### src/rtl/issue_pkg.sv
// Shared definitions for the issue dispatcher: execution unit indices,
// default sizing and the one-hot legality check used on decode selects.
package issue_pkg;

    // Bit positions of the execution units in a select/valid vector.
    typedef enum int unsigned {
        UNIT_INT = 0,
        UNIT_VEC = 1,
        UNIT_LSU = 2
    } unit_idx_e;

    localparam int DEF_NUM_UNITS = 3;
    localparam int DEF_UOP_WIDTH = 4;
    localparam int DEF_DEPTH     = 4;

    // Widest select vector the one-hot check handles; narrower selects are
    // zero-extended by the caller.
    localparam int SEL_MAX_W = 32;

    // True when exactly one bit of v is set.
    function automatic logic is_onehot(input logic [SEL_MAX_W-1:0] v);
        return (v != '0) && ((v & (v - SEL_MAX_W'(1))) == '0);
    endfunction

endpackage

### src/rtl/issue_fifo.sv
// Issue buffer storage: in-order FIFO with push/pop/flush and an entry count.
// DEPTH must be a power of two so the pointers wrap naturally.
module issue_fifo
    import issue_pkg::*;
#(
    parameter int WIDTH = 8,
    parameter int DEPTH = DEF_DEPTH,
    localparam int PW   = $clog2(DEPTH),
    localparam int CW   = $clog2(DEPTH + 1)
) (
    input  logic             clk_i,
    input  logic             rst_i,
    input  logic             flush_i,
    input  logic             push_i,
    input  logic [WIDTH-1:0] push_data_i,
    input  logic             pop_i,
    output logic [WIDTH-1:0] pop_data_o,
    output logic [CW-1:0]    count_o,
    output logic             empty_o,
    output logic             full_o
);

    logic [WIDTH-1:0] mem_q [DEPTH];
    logic [PW-1:0]    wr_ptr_q, wr_ptr_d;
    logic [PW-1:0]    rd_ptr_q, rd_ptr_d;
    logic [CW-1:0]    count_q, count_d;
    logic             do_push, do_pop;

    assign empty_o    = (count_q == '0);
    assign full_o     = (count_q == CW'(DEPTH));
    assign count_o    = count_q;
    assign pop_data_o = mem_q[rd_ptr_q];

    // Ignore pushes when full and pops when empty so the count stays in range.
    assign do_push = push_i & ~full_o;
    assign do_pop  = pop_i & ~empty_o;

    // Next pointer/count values; flush returns everything to the empty state.
    always_comb begin
        wr_ptr_d = wr_ptr_q;
        rd_ptr_d = rd_ptr_q;
        count_d  = count_q;
        if (flush_i) begin
            wr_ptr_d = '0;
            rd_ptr_d = '0;
            count_d  = '0;
        end else begin
            if (do_push) wr_ptr_d = wr_ptr_q + PW'(1);
            if (do_pop)  rd_ptr_d = rd_ptr_q + PW'(1);
            if (do_push && !do_pop)      count_d = count_q + CW'(1);
            else if (do_pop && !do_push) count_d = count_q - CW'(1);
        end
    end

    // Pointer and count registers with synchronous reset.
    always_ff @(posedge clk_i) begin
        if (rst_i) begin
            wr_ptr_q <= '0;
            rd_ptr_q <= '0;
            count_q  <= '0;
        end else begin
            wr_ptr_q <= wr_ptr_d;
            rd_ptr_q <= rd_ptr_d;
            count_q  <= count_d;
        end
    end

    // Entry storage; contents need no reset since the count guards reads.
    always_ff @(posedge clk_i) begin
        if (!rst_i && !flush_i && do_push) begin
            mem_q[wr_ptr_q] <= push_data_i;
        end
    end

endmodule

### src/rtl/issue_dispatch.sv
// In-order issue dispatcher: buffers decoded micro-ops and issues the head
// entry to its one-hot selected execution unit. Non-one-hot selects are
// consumed and flagged with a one-cycle illegal_sel_out pulse.
// Optional build macro ISSUE_BYPASS_EN: when the buffer is empty and the
// target unit is ready, a legal micro-op issues in the same cycle.
module issue_dispatch
    import issue_pkg::*;
#(
    parameter int NUM_UNITS = DEF_NUM_UNITS,
    parameter int UOP_WIDTH = DEF_UOP_WIDTH,
    parameter int DEPTH     = DEF_DEPTH
) (
    input  logic                           clock_in,
    input  logic                           reset_in,
    input  logic                           flush_in,
    input  logic                           dec_valid_in,
    output logic                           dec_ready_out,
    input  logic [NUM_UNITS-1:0]           exec_unit_sel_in,
    input  logic [UOP_WIDTH-1:0]           exec_uop_in,
    output logic [NUM_UNITS-1:0]           unit_valid_out,
    input  logic [NUM_UNITS-1:0]           unit_ready_in,
    output logic [NUM_UNITS*UOP_WIDTH-1:0] unit_uop_out,
    output logic                           illegal_sel_out,
    output logic [$clog2(DEPTH+1)-1:0]     occupancy_out
);

    localparam int EW = NUM_UNITS + UOP_WIDTH;
    localparam int CW = $clog2(DEPTH + 1);

    logic [EW-1:0]        fifo_rdata;
    logic [NUM_UNITS-1:0] head_sel;
    logic [UOP_WIDTH-1:0] head_uop;
    logic [UOP_WIDTH-1:0] issue_uop;
    logic [CW-1:0]        fifo_count;
    logic                 fifo_empty, fifo_full;
    logic                 accept, legal, head_valid, fire, push, pop;
    logic                 illegal_q, illegal_d;

    assign {head_sel, head_uop} = fifo_rdata;

    // No pop credit when full: readiness depends only on stored occupancy.
    assign dec_ready_out = ~fifo_full & ~flush_in & ~reset_in;
    assign accept        = dec_valid_in & dec_ready_out;
    assign legal         = is_onehot(SEL_MAX_W'(exec_unit_sel_in));
    assign head_valid    = ~fifo_empty & ~flush_in & ~reset_in;
    assign fire          = |(unit_valid_out & unit_ready_in);
    assign pop           = head_valid & fire;

`ifdef ISSUE_BYPASS_EN
    logic byp_valid;
    // accept already excludes flush and reset.
    assign byp_valid = accept & legal & fifo_empty;
    // A bypassed micro-op that issues immediately is never stored.
    assign push      = accept & legal & ~(byp_valid & fire);
`else
    assign push      = accept & legal;
`endif

    // Per-unit valid and micro-op slices; unselected slices stay zero.
    always_comb begin
        unit_valid_out = '0;
        unit_uop_out   = '0;
        issue_uop      = head_uop;
        if (head_valid) begin
            unit_valid_out = head_sel;
        end
`ifdef ISSUE_BYPASS_EN
        else if (byp_valid) begin
            unit_valid_out = exec_unit_sel_in;
            issue_uop      = exec_uop_in;
        end
`endif
        for (int unsigned i = 0; i < NUM_UNITS; i++) begin
            if (unit_valid_out[i]) begin
                unit_uop_out[i*UOP_WIDTH +: UOP_WIDTH] = issue_uop;
            end
        end
    end

    assign illegal_d       = accept & ~legal;
    assign illegal_sel_out = illegal_q;
    assign occupancy_out   = fifo_count;

    // Illegal-select pulse register; flush does not suppress a pending pulse.
    always_ff @(posedge clock_in) begin
        if (reset_in) begin
            illegal_q <= 1'b0;
        end else begin
            illegal_q <= illegal_d;
        end
    end

    issue_fifo #(
        .WIDTH (EW),
        .DEPTH (DEPTH)
    ) u_fifo (
        .clk_i       (clock_in),
        .rst_i       (reset_in),
        .flush_i     (flush_in),
        .push_i      (push),
        .push_data_i ({exec_unit_sel_in, exec_uop_in}),
        .pop_i       (pop),
        .pop_data_o  (fifo_rdata),
        .count_o     (fifo_count),
        .empty_o     (fifo_empty),
        .full_o      (fifo_full)
    );

endmodule

### config.mk
export PLATFORM = ihp-sg13g2
export DESIGN_NAME = issue_dispatch
export DESIGN_NICKNAME = d
export VERILOG_FILES = /design/src/rtl/issue_pkg.sv /design/src/rtl/issue_fifo.sv /design/src/rtl/issue_dispatch.sv
export SDC_FILE = /design/constraint.sdc
export NUM_CORES = 1
export LEC_CHECK = 0
export BUFFER_PORTS_ARGS = -buffer_cell sg13g2_buf_2
export CORE_ASPECT_RATIO = 1.1
export CORE_UTILIZATION = 56
export DETAILED_ROUTE_END_ITERATION = 16
export GPL_TIMING_DRIVEN = 0
export PLACE_DENSITY = 0.81
export SLEW_MARGIN = 20
export SYNTH_ARGS = -nofsm -noshare
export SYNTH_HDL_FRONTEND = slang
export SYNTH_SLANG_ARGS = --single-unit
### constraint.sdc
create_clock -name clock_in -period 1.9 [get_ports clock_in]
set_clock_uncertainty 0.15 [all_clocks]
set_input_delay 0.19 -clock clock_in [delete_from_list [all_inputs] [get_ports clock_in]]
set_output_delay 0.19 -clock clock_in [all_outputs]
set_load 0.01 [all_outputs]
==> run_results.csv, run 1 <==
group,metric,value,unit
outcome,status,"finished clean",
grt,grtUsagemetal3,0.105,
clock_tree,tritoncts,"done",
timing,finalSetupTns,0,ns
clock_tree,clockRootBuffer,"buf_4",
power,ir_worst_vdd,0.00521,V
clock_tree,numCtsBuffers,9,
placed_design,dp_hpwl,4680,um
worst_hold_path,hold_class,"input port to flip-flop",
cells_and_area,nNetsFinal,258,
drt,ant_nets,0,
worst_setup_path,worstPathMaxFanout,8,
grt,grt_pass1_vias,1456,
synthesis,synth.distinct_cells,30,
timing,setup_viol,0,
flow_run,drv_cap,0,
clock_tree,htreeDepth,3,
drt,drc,0,
cells_and_area,diodes,0,
synthesis,synth_area_leader_cell,"dfrbpq_1",
die,core-area,5910,um2
drt,drt_first_pass_iters,4,
worst_setup_path,regToRegSetupSlack,0.22,ns
die,die_area,12900,um2
timing,worst_pin_slew,0.393,ns
synthesis,ys_seq_area_frac,0.540,
cells_and_area,drive_above_1_share,0.225,
grt,grtUsagemetal2,0.177,
drt,drt_iter0_markers,58,
timing,rsz0062_at_grt,"false",
power,p_leak,130,nW
timing,fin_ws,0.157,ns
die,die_h,117,um
placed_design,gp_congestion,0.571,
drt,wl_per_cell,24.6,um
timing,drv_slew,0,
grt,grt_usage,0.0693,
die,dieWidth,110,um
worst_setup_path,required,1.56,ns
die,ios,34,
timing,holdWs,0.0349,ns
worst_setup_path,critPathKind,"flip-flop to output port",
worst_setup_path,endpoint,"unit_uop_out[5]",
die,tap-cell-count,0,
drt,vias,1352,
grt,antenna_found_initial,0,
clock_tree,insertion_delay,0.22,ns
cells_and_area,final_cell_mix,"38 x dfrbpq_1, 38 x tiehi, 36 x buf_2",
grt,gr-total-overflow,0,
worst_setup_path,cp-start-kind,"flip-flop",
clock_tree,clock_sinks,38,
die,start_util,0.583,
synthesis,synth_top_area_frac,0.540,
synthesis,syn_inst,155,
synthesis,ys_warn_count,1,
grt,grt_start_max_net_pins,9,
power,p_per_area,395,nW/um2
worst_setup_path,cp.arrival,1.40,ns
worst_setup_path,r2r_cells,9,
timing,slew_headroom,0.843,
grt,use_metal4,0.00525,
timing,period_share,0.917,
cells_and_area,area_growth,23.0,%
clock_tree,clk_path_buf_depth,2,
clock_tree,clk_pin_slew,0.04,ns
drt,routed_via_density,5.54,
worst_setup_path,end_kind,"output port",
worst_setup_path,rr_endpoint,"u_fifo.count_o[1]",
timing,hold_viol,0,
die,num_rows,21,
grt,grt_pass1_wl,9450,um
placed_design,place_ws,0.107,ns
drt,drt-total-wl,6000,um
timing,drv_fanout,0,
timing,fmax,574,MHz
synthesis,avgSynthCellArea,22.2,um2
grt,gr-max-usage-layer,"Metal2",
synthesis,ys_seq_elements,38,
placed_design,port_buffers,33,
synthesis,synthTopCellsByArea,"dfrbpq_1 54%, mux2_1 17%, mux4_1 5.5%",
synthesis,syn-cell-area,3450,um2
timing,fin_crit,1.74,ns
## sequential cells by signal, summed over array words and instances (netlist names), named ones only
signal	cells
u_fifo.rd_ptr_q	2
illegal_sel_out	1
u_fifo.count_o	3
u_fifo.wr_ptr_q	2
u_fifo.mem_q	28
## cell usage after synthesis
cell type / count
and2_1: 10
buf_2: 1
nand3b_1: 1
xor2_1: 3
a22oi_1: 1
nor4_2: 1
nand4_1: 1
nor4_1: 2
nor3_1: 2
tiehi: 1
buf_1: 2
inv_1: 5
buf_4: 1
nor3_2: 1
a21oi_1: 2
nor2b_1: 6
nand2_1: 4
a21oi_2: 1
dfrbpq_1: 38
mux4_1: 5
or2_1: 3
mux2_1: 33
nor2_1: 12
nand3_1: 5
nor2_2: 3
xnor2_1: 4
and4_1: 2
buf_8: 2
a221oi_1: 1
nand2b_1: 2
## cell families after synthesis
family,after synthesis,share of synthesized area
simple gates,55,0.150
flops,38,0.540
mux,38,0.229
xor+xnor,7,0.0295
other cells,1,0.00211
compound gates,5,0.0168
buf+inv,11,0.0326
## layer usage
layer | up-vias | part of all wire | wire (um)
Metal1 | 715 | - | -
Metal2 | 599 | 0.50 | 2990
Metal3 | 38 | 0.45 | 2690
Metal4 | 0 | 0.054 | 324
Metal5 | - | 0 | 0
## repair_timing
item	CTS	global route
resized for setup	1	1
setup buffers	0	2
pin swaps	0	1
setup endpoints to repair	4	9
hold buffers	1	0
hold endpoints to repair	1	0
## critical path: stages, from the launching register on
cell and delay, ns:
dfrbpq_1 0.20, buf_8 0.08, buf_1 0.22, mux2_1 0.18
or2_1 0.08, nand3_1 0.20, nor2b_1 0.12, buf_2 0.12
## power by group
part           internal [mW]  switching, mW
clock                  0.176          0.174
sequential              1.15         0.0185
combinational         0.0882         0.0649
total                   1.42          0.258
## how the worst min path moves through the flow
stage                            start                 end  slack, ns  depth (start not counted)
floorplan                 dec_valid_in     illegal_sel_out       0.13                          2
global placement    u_fifo.mem_q[1][1]  u_fifo.mem_q[1][1]       0.16                          1
detailed placement  u_fifo.mem_q[1][5]  u_fifo.mem_q[1][5]       0.16                          1
CTS                     exec_uop_in[2]  u_fifo.mem_q[3][2]       0.03                          2
global route            exec_uop_in[0]  u_fifo.mem_q[3][0]       0.02                          2
finish                  exec_uop_in[2]  u_fifo.mem_q[3][2]       0.03                          2
## per-stage QoR
stage	util	instance area (um2)	cells	total power [mW]
finish	0.717	4240	244	1.67
global route	0.717	4240	244	1.73
CTS	0.714	4220	242	1.68
detailed placement	0.686	4050	230	1.33
global placement	0.680	4010	225	1.32
floorplan	-	3710	192	1.29
## final cells by class
cell class                 instances  area (um2)
timing repair buffer              41         370
multi-input combinational        105        1480
tie                               38         276
fill                             256        1670
clock buffer                       9         131
sequential                        38        1860
buffer                             6        85.3
inverter                           5        27.2
clock inverter                     2        10.9
(Power assumes the default switching activity.)
==> inputs of run 2 (changes only) <==
--- a/config.mk
+++ b/config.mk
@@ -7,6 +7,7 @@
 export LEC_CHECK = 0
 export BUFFER_PORTS_ARGS = -buffer_cell sg13g2_buf_2
 export CORE_ASPECT_RATIO = 1.1
+export CORE_MARGIN = 35
 export CORE_UTILIZATION = 56
 export DETAILED_ROUTE_END_ITERATION = 16
 export GPL_TIMING_DRIVEN = 0
==> run_results.csv, run 2 (same netlist as run 1, synthesis figures left out) <==
group,metric,value,unit
worst_setup_path,regToRegSetupSlack,0.19,ns
timing,fin_crit,1.77,ns
die,dieWidth,145,um
drt,wl_per_cell,27.5,um
drt,wl_metal4,85,um
placed_design,port_buffers,33,
cells_and_area,largest_register_ffs,28,
placed_design,gp_congestion,0.540,
worst_setup_path,cp.arrival,1.43,ns
worst_setup_path,worstPathMaxFanout,8,
die,die_h,152,um
worst_setup_path,rr_endpoint,"u_fifo.count_o[1]",
clock_tree,numCtsBuffers,9,
timing,hold_viol,0,
timing,rsz0062_at_grt,"false",
timing,drv_slew,0,
die,ios,34,
die,core-area,5910,um2
drt,drt_iter0_markers,77,
timing,drv_fanout,0,
clock_tree,clock_sinks,38,
timing,holdWs,0.0377,ns
cells_and_area,final_cell_mix,"38 x dfrbpq_1, 38 x tiehi, 36 x buf_2",
clock_tree,clk_path_buf_depth,2,
die,num_rows,21,
timing,finalSetupTns,0,ns
power,p_clk_frac,0.211,
clock_tree,clk_pin_slew,0.04,ns
drt,dr_wl_metal3,3050,um
placed_design,dp_hpwl,5350,um
drt,vias,1329,
cells_and_area,regMostFlops,"u_fifo.mem_q",
clock_tree,tritoncts,"done",
power,cellInternalPower,1.41,mW
power,p_per_area,396,nW/um2
power,pwr-share-seq,0.697,
drt,drt-metal2-wl,3540,um
timing,fmax,565,MHz
drt,drt-total-wl,6680,um
cells_and_area,nNetsFinal,257,
timing,slew_headroom,0.842,
clock_tree,htreeDepth,3,
die,tap-cell-count,0,
timing,period_share,0.932,
die,die_area,22000,um2
worst_setup_path,r2r_cells,9,
grt,grt_start_max_net_pins,9,
grt,antenna_found_initial,0,
power,p_switching,0.261,mW
power,p_leak,128,nW
clock_tree,clockRootBuffer,"buf_4",
cells_and_area,drive_above_1_share,0.226,
drt,drc,0,
worst_setup_path,required,1.56,ns
cells_and_area,area_growth,22.7,%
worst_hold_path,worstHoldPathCells,2,
grt,grt_usage,0.0408,
clock_tree,insertion_delay,0.22,ns
worst_hold_path,hold_class,"input port to flip-flop",
drt,ant_nets,0,
worst_hold_path,hold_start,"exec_uop_in[0]",
flow_run,drv_cap,0,
timing,setup_viol,0,
worst_setup_path,critPathKind,"flip-flop to output port",
grt,gr-total-overflow,0,
outcome,status,"finished clean",
power,pwr-share-comb,0.092,
timing,worst_pin_slew,0.396,ns
grt,grt_pass1_wl,10100,um
grt,grt_pass1_vias,1421,
worst_hold_path,hold_path_end,"u_fifo.mem_q[0][0]",
cells_and_area,diodes,0,
power,netSwitchingFraction,0.156,
worst_setup_path,end_kind,"output port",
drt,drt_first_pass_iters,4,
worst_setup_path,cp-start-kind,"flip-flop",
drt,routed_via_density,5.47,
die,start_util,0.583,
power,ir_worst_vdd,0.00232,V
==> run 2: how the worst max path moves through the flow <==
| stage | slack (ns) | startpoint | end | depth (start not counted) |
|---|---|---|---|---|
| floorplan | 0.52 | u_fifo.count_o[0] | u_fifo.mem_q[3][5] | 7 |
| global placement | 0.31 | flush_in | unit_uop_out[8] | 6 |
| detailed placement | 0.11 | flip-flop | u_fifo.count_o[1] | 9 |
| CTS | 0.07 | flip-flop | unit_uop_out[11] | 7 |
| global route | 0.02 | flip-flop | unit_uop_out[5] | 7 |
| finish | 0.13 | flip-flop | unit_uop_out[5] | 7 |
==> run 2: worst max-delay path, cell delays in order (launching register included) <==
cell and delay, ns:
dfrbpq_1 0.19, buf_8 0.08, buf_1 0.23, mux2_1 0.18
nand2b_1 0.08, nand3_1 0.22, nor2b_1 0.12, buf_2 0.12
==> run 2: stage by stage <==
| stage | util | area, um2 | setup WS, ns | std cells | power (mW) |
|---|---|---|---|---|---|
| 4_1_cts | 0.714 | 4220 | 0.0694 | 242 | 1.68 |
| 3_3_place_gp | 0.680 | 4010 | 0.306 | 225 | 1.32 |
| 6_report | 0.716 | 4230 | 0.129 | 243 | 1.68 |
| 5_1_grt | 0.716 | 4230 | 0.0190 | 243 | 1.73 |
| 2_1_floorplan | - | 3710 | 0.516 | 192 | 1.29 |
| 3_5_place_dp | 0.686 | 4050 | 0.110 | 230 | 1.33 |
==> run 2: final cells by class <==
cell class,count,area (um2)
Multi-Input combinational cell,105,1480
Sequential cell,38,1860
Clock buffer,9,131
Inverter,5,27.2
Fill cell,270,1680
Clock inverter,2,10.9
Timing Repair Buffer,40,363
Tie cell,38,276
Buffer,6,85.3
==> run 2: timing repair <==
| action | in CTS | in global routing |
|---|---|---|
| endpoints found under the setup margin | 5 | 8 |
| hold buffers | 1 | 0 |
| resized for setup | 1 | 1 |
| pin swaps | 0 | 1 |
| endpoints found under the hold margin | 1 | 0 |
| setup buffers | 0 | 1 |
==> run 2: power groups by stage <==
| stage | Sequential (mW) | Combinational [mW] | Clock (mW) |
|---|---|---|---|
| after floorplan | 1.17 | 0.114 | 0 |
| after global placement | 1.18 | 0.144 | 0 |
| after detailed placement | 1.18 | 0.150 | 0 |
| after global routing | 1.17 | 0.167 | 0.389 |
| after CTS | 1.17 | 0.153 | 0.363 |
| final | 1.17 | 0.154 | 0.354 |
==> run 2: metal layers <==
metal	up-vias	part of all wire	track usage
Metal1	715	-	-
Metal2	593	0.53	0.0981
Metal3	21	0.46	0.0683
Metal4	0	0.013	0
Metal5	-	0	0
==> inputs of run 3 (changes only) <==
--- a/config.mk
+++ b/config.mk
@@ -5,13 +5,14 @@
 export SDC_FILE = /design/constraint.sdc
 export NUM_CORES = 1
 export LEC_CHECK = 0
-export BUFFER_PORTS_ARGS = -buffer_cell sg13g2_buf_2
 export CORE_ASPECT_RATIO = 1.1
 export CORE_MARGIN = 35
-export CORE_UTILIZATION = 56
+export CORE_UTILIZATION = 60
 export DETAILED_ROUTE_END_ITERATION = 16
+export DONT_BUFFER_PORTS = 1
 export GPL_TIMING_DRIVEN = 0
-export PLACE_DENSITY = 0.81
+export HOLD_SLACK_MARGIN = 0.02
+export PLACE_DENSITY = 0.79
 export SLEW_MARGIN = 20
 export SYNTH_ARGS = -nofsm -noshare
 export SYNTH_HDL_FRONTEND = slang
==> constraint.sdc (replaced) <==
create_clock -name clock_in -period 1.9 [get_ports clock_in]
set_clock_uncertainty 0.15 [all_clocks]
set_input_delay 0 -clock clock_in [delete_from_list [all_inputs] [get_ports clock_in]]
set_output_delay 0 -clock clock_in [all_outputs]
set_load 0.01 [all_outputs]
==> run_results.csv, run 3 (same netlist as run 1, synthesis figures left out) <==
group,metric,value,unit
clock_tree,clk_pin_slew,0.04,ns
drt,ant_nets,0,
clock_tree,insertion_delay,0.22,ns
grt,grt_usage,0.0429,
worst_setup_path,regToRegSetupSlack,0.21,ns
drt,drt-total-wl,6550,um
grt,antenna_found_initial,0,
timing,worst_pin_slew,0.395,ns
timing,rsz0062_at_grt,"false",
clock_tree,clock_sinks,38,
worst_setup_path,required,1.84,ns
cells_and_area,diodes,0,
worst_hold_path,hold_class,"input port to flip-flop",
drt,drt-metal2-wl,3680,um
placed_design,port_buffers,0,
timing,drv_fanout,0,
worst_setup_path,end_kind,"flip-flop",
clock_tree,postCtsSetupBuffers,0,
die,die_area,21300,um2
die,start_util,0.633,
clock_tree,clk_path_buf_depth,2,
timing,hold_viol,0,
drt,wl_per_cell,29.9,um
grt,grt_pass1_wl,9730,um
worst_setup_path,slowest_delay,0.23,ns
worst_setup_path,cp-start-kind,"flip-flop",
power,p_leak,110,nW
grt,gr-total-overflow,0,
cells_and_area,final_cells,219,
die,ios,34,
worst_setup_path,worstPathMaxFanout,8,
placed_design,dp_hpwl,5100,um
worst_setup_path,endpoint,"u_fifo.count_o[1]",
worst_setup_path,worstPathBufferInverterCount,3,
clock_tree,htreeDepth,3,
drt,routed_via_density,5.83,
worst_setup_path,r2r_cells,9,
worst_setup_path,path_cells,"buf_8 -> buf_1 -> mux2_1 -> a22oi_1 -> nand4_1 -> buf_2 -> nor2_2 -> a221oi_1 -> nor4_2",
flow_run,drv_cap,0,
grt,grt_pass1_vias,1365,
timing,fmax,591,MHz
worst_setup_path,cp.arrival,1.63,ns
power,p_per_area,409,nW/um2
grt,grt_start_max_net_pins,10,
drt,dr_wl_metal3,2740,um
drt,drc,0,
cells_and_area,final_cell_mix,"38 x dfrbpq_1, 38 x tiehi, 33 x mux2_1",
clock_tree,numCtsBuffers,9,
timing,setup_viol,0,
clock_tree,clockRootBuffer,"buf_4",
die,die_h,149,um
drt,wl_metal4,133,um
placed_design,place_inst,195,
drt,vias,1277,
drt,drt_iter0_markers,92,
power,p_total,1.68,mW
die,dieWidth,142,um
worst_setup_path,cp.depth,9,
timing,period_share,0.891,
outcome,status,"finished clean",
timing,drv_slew,0,
worst_setup_path,cp_slowest_cell,"mux2_1",
timing,holdWs,0.0585,ns
timing,fin_crit,1.69,ns
cells_and_area,drive_above_1_share,0.0959,
die,num_rows,20,
clock_tree,tritoncts,"done",
cells_and_area,area_growth,19.1,%
placed_design,gp_congestion,0.522,
worst_setup_path,cp_top_family,"buffers and inverters",
timing,finalSetupTns,0,ns
cells_and_area,largest_register_ffs,28,
power,ir_worst_vdd,0.00200,V
worst_setup_path,rr_endpoint,"u_fifo.count_o[1]",
timing,slew_headroom,0.842,
cells_and_area,regMostFlops,"u_fifo.mem_q",
drt,drt_first_pass_iters,4,
die,core-area,5440,um2
cells_and_area,nNetsFinal,233,
worst_setup_path,critPathKind,"flip-flop to flip-flop",
die,tap-cell-count,0,
==> run 3: cell count changes in the layout (fill, tap and decap cells not counted) <==
cell	change
buf_2	-34
dlygate4sd3_1	+12
buf_1	-2
==> run 3: layout make-up <==
cell class	instances	area, um2
Tie cell	38	276
Multi-Input combinational cell	105	1480
Inverter	5	27.2
Timing Repair Buffer	16	236
Clock inverter	2	10.9
Fill cell	215	1340
Buffer	6	85.3
Sequential cell	38	1860
Clock buffer	9	131
==> run 3: how the worst min path moves through the flow <==
stage / from / endpoint / slack [ns] / cells after the start
5_1_grt: unit_ready_in[0] / u_fifo.count_o[2] / 0.07 / 6
2_1_floorplan: dec_valid_in / illegal_sel_out / -0.06 / 2
3_5_place_dp: dec_valid_in / illegal_sel_out / -0.06 / 2
4_1_cts: unit_ready_in[0] / u_fifo.count_o[2] / 0.05 / 6
6_report: unit_ready_in[0] / u_fifo.count_o[1] / 0.06 / 5
3_3_place_gp: dec_valid_in / illegal_sel_out / -0.06 / 2
==> run 3: routing by layer <==
layer,vias up,track usage,share of wire
Metal4,0,0,0.020
Metal3,29,0.0674,0.42
Metal5,-,0,0
Metal1,669,-,-
Metal2,579,0.108,0.56
==> run 3: per-stage QoR <==
stage	cell area (um2)	setup WS, ns	util
finish	4100	0.207	0.754
global route	4100	0.119	0.754
floorplan	3710	0.516	-
global placement	3710	0.299	0.682
detailed placement	3740	0.0877	0.686
CTS	4100	0.0747	0.753
==> run 3: timing repair <==
| item | in CTS | in global routing |
|---|---|---|
| hold buffers | 13 | 0 |
| endpoints found under the setup margin | 4 | 2 |
| resized for setup | 1 | 1 |
| endpoints found under the hold margin | 35 | 0 |
==> run 3: where the power goes <==
part / switching [mW] / internal, mW
clock: 0.174 / 0.176
sequential: 0.0193 / 1.15
combinational: 0.0641 / 0.0928
==> run 3: worst min-delay path, cell delays in order <==
cell	delay [ns]
nand2_1	0.04
nand4_1	0.05
buf_2	0.12
nor3_1	0.07
nor4_2	0.08
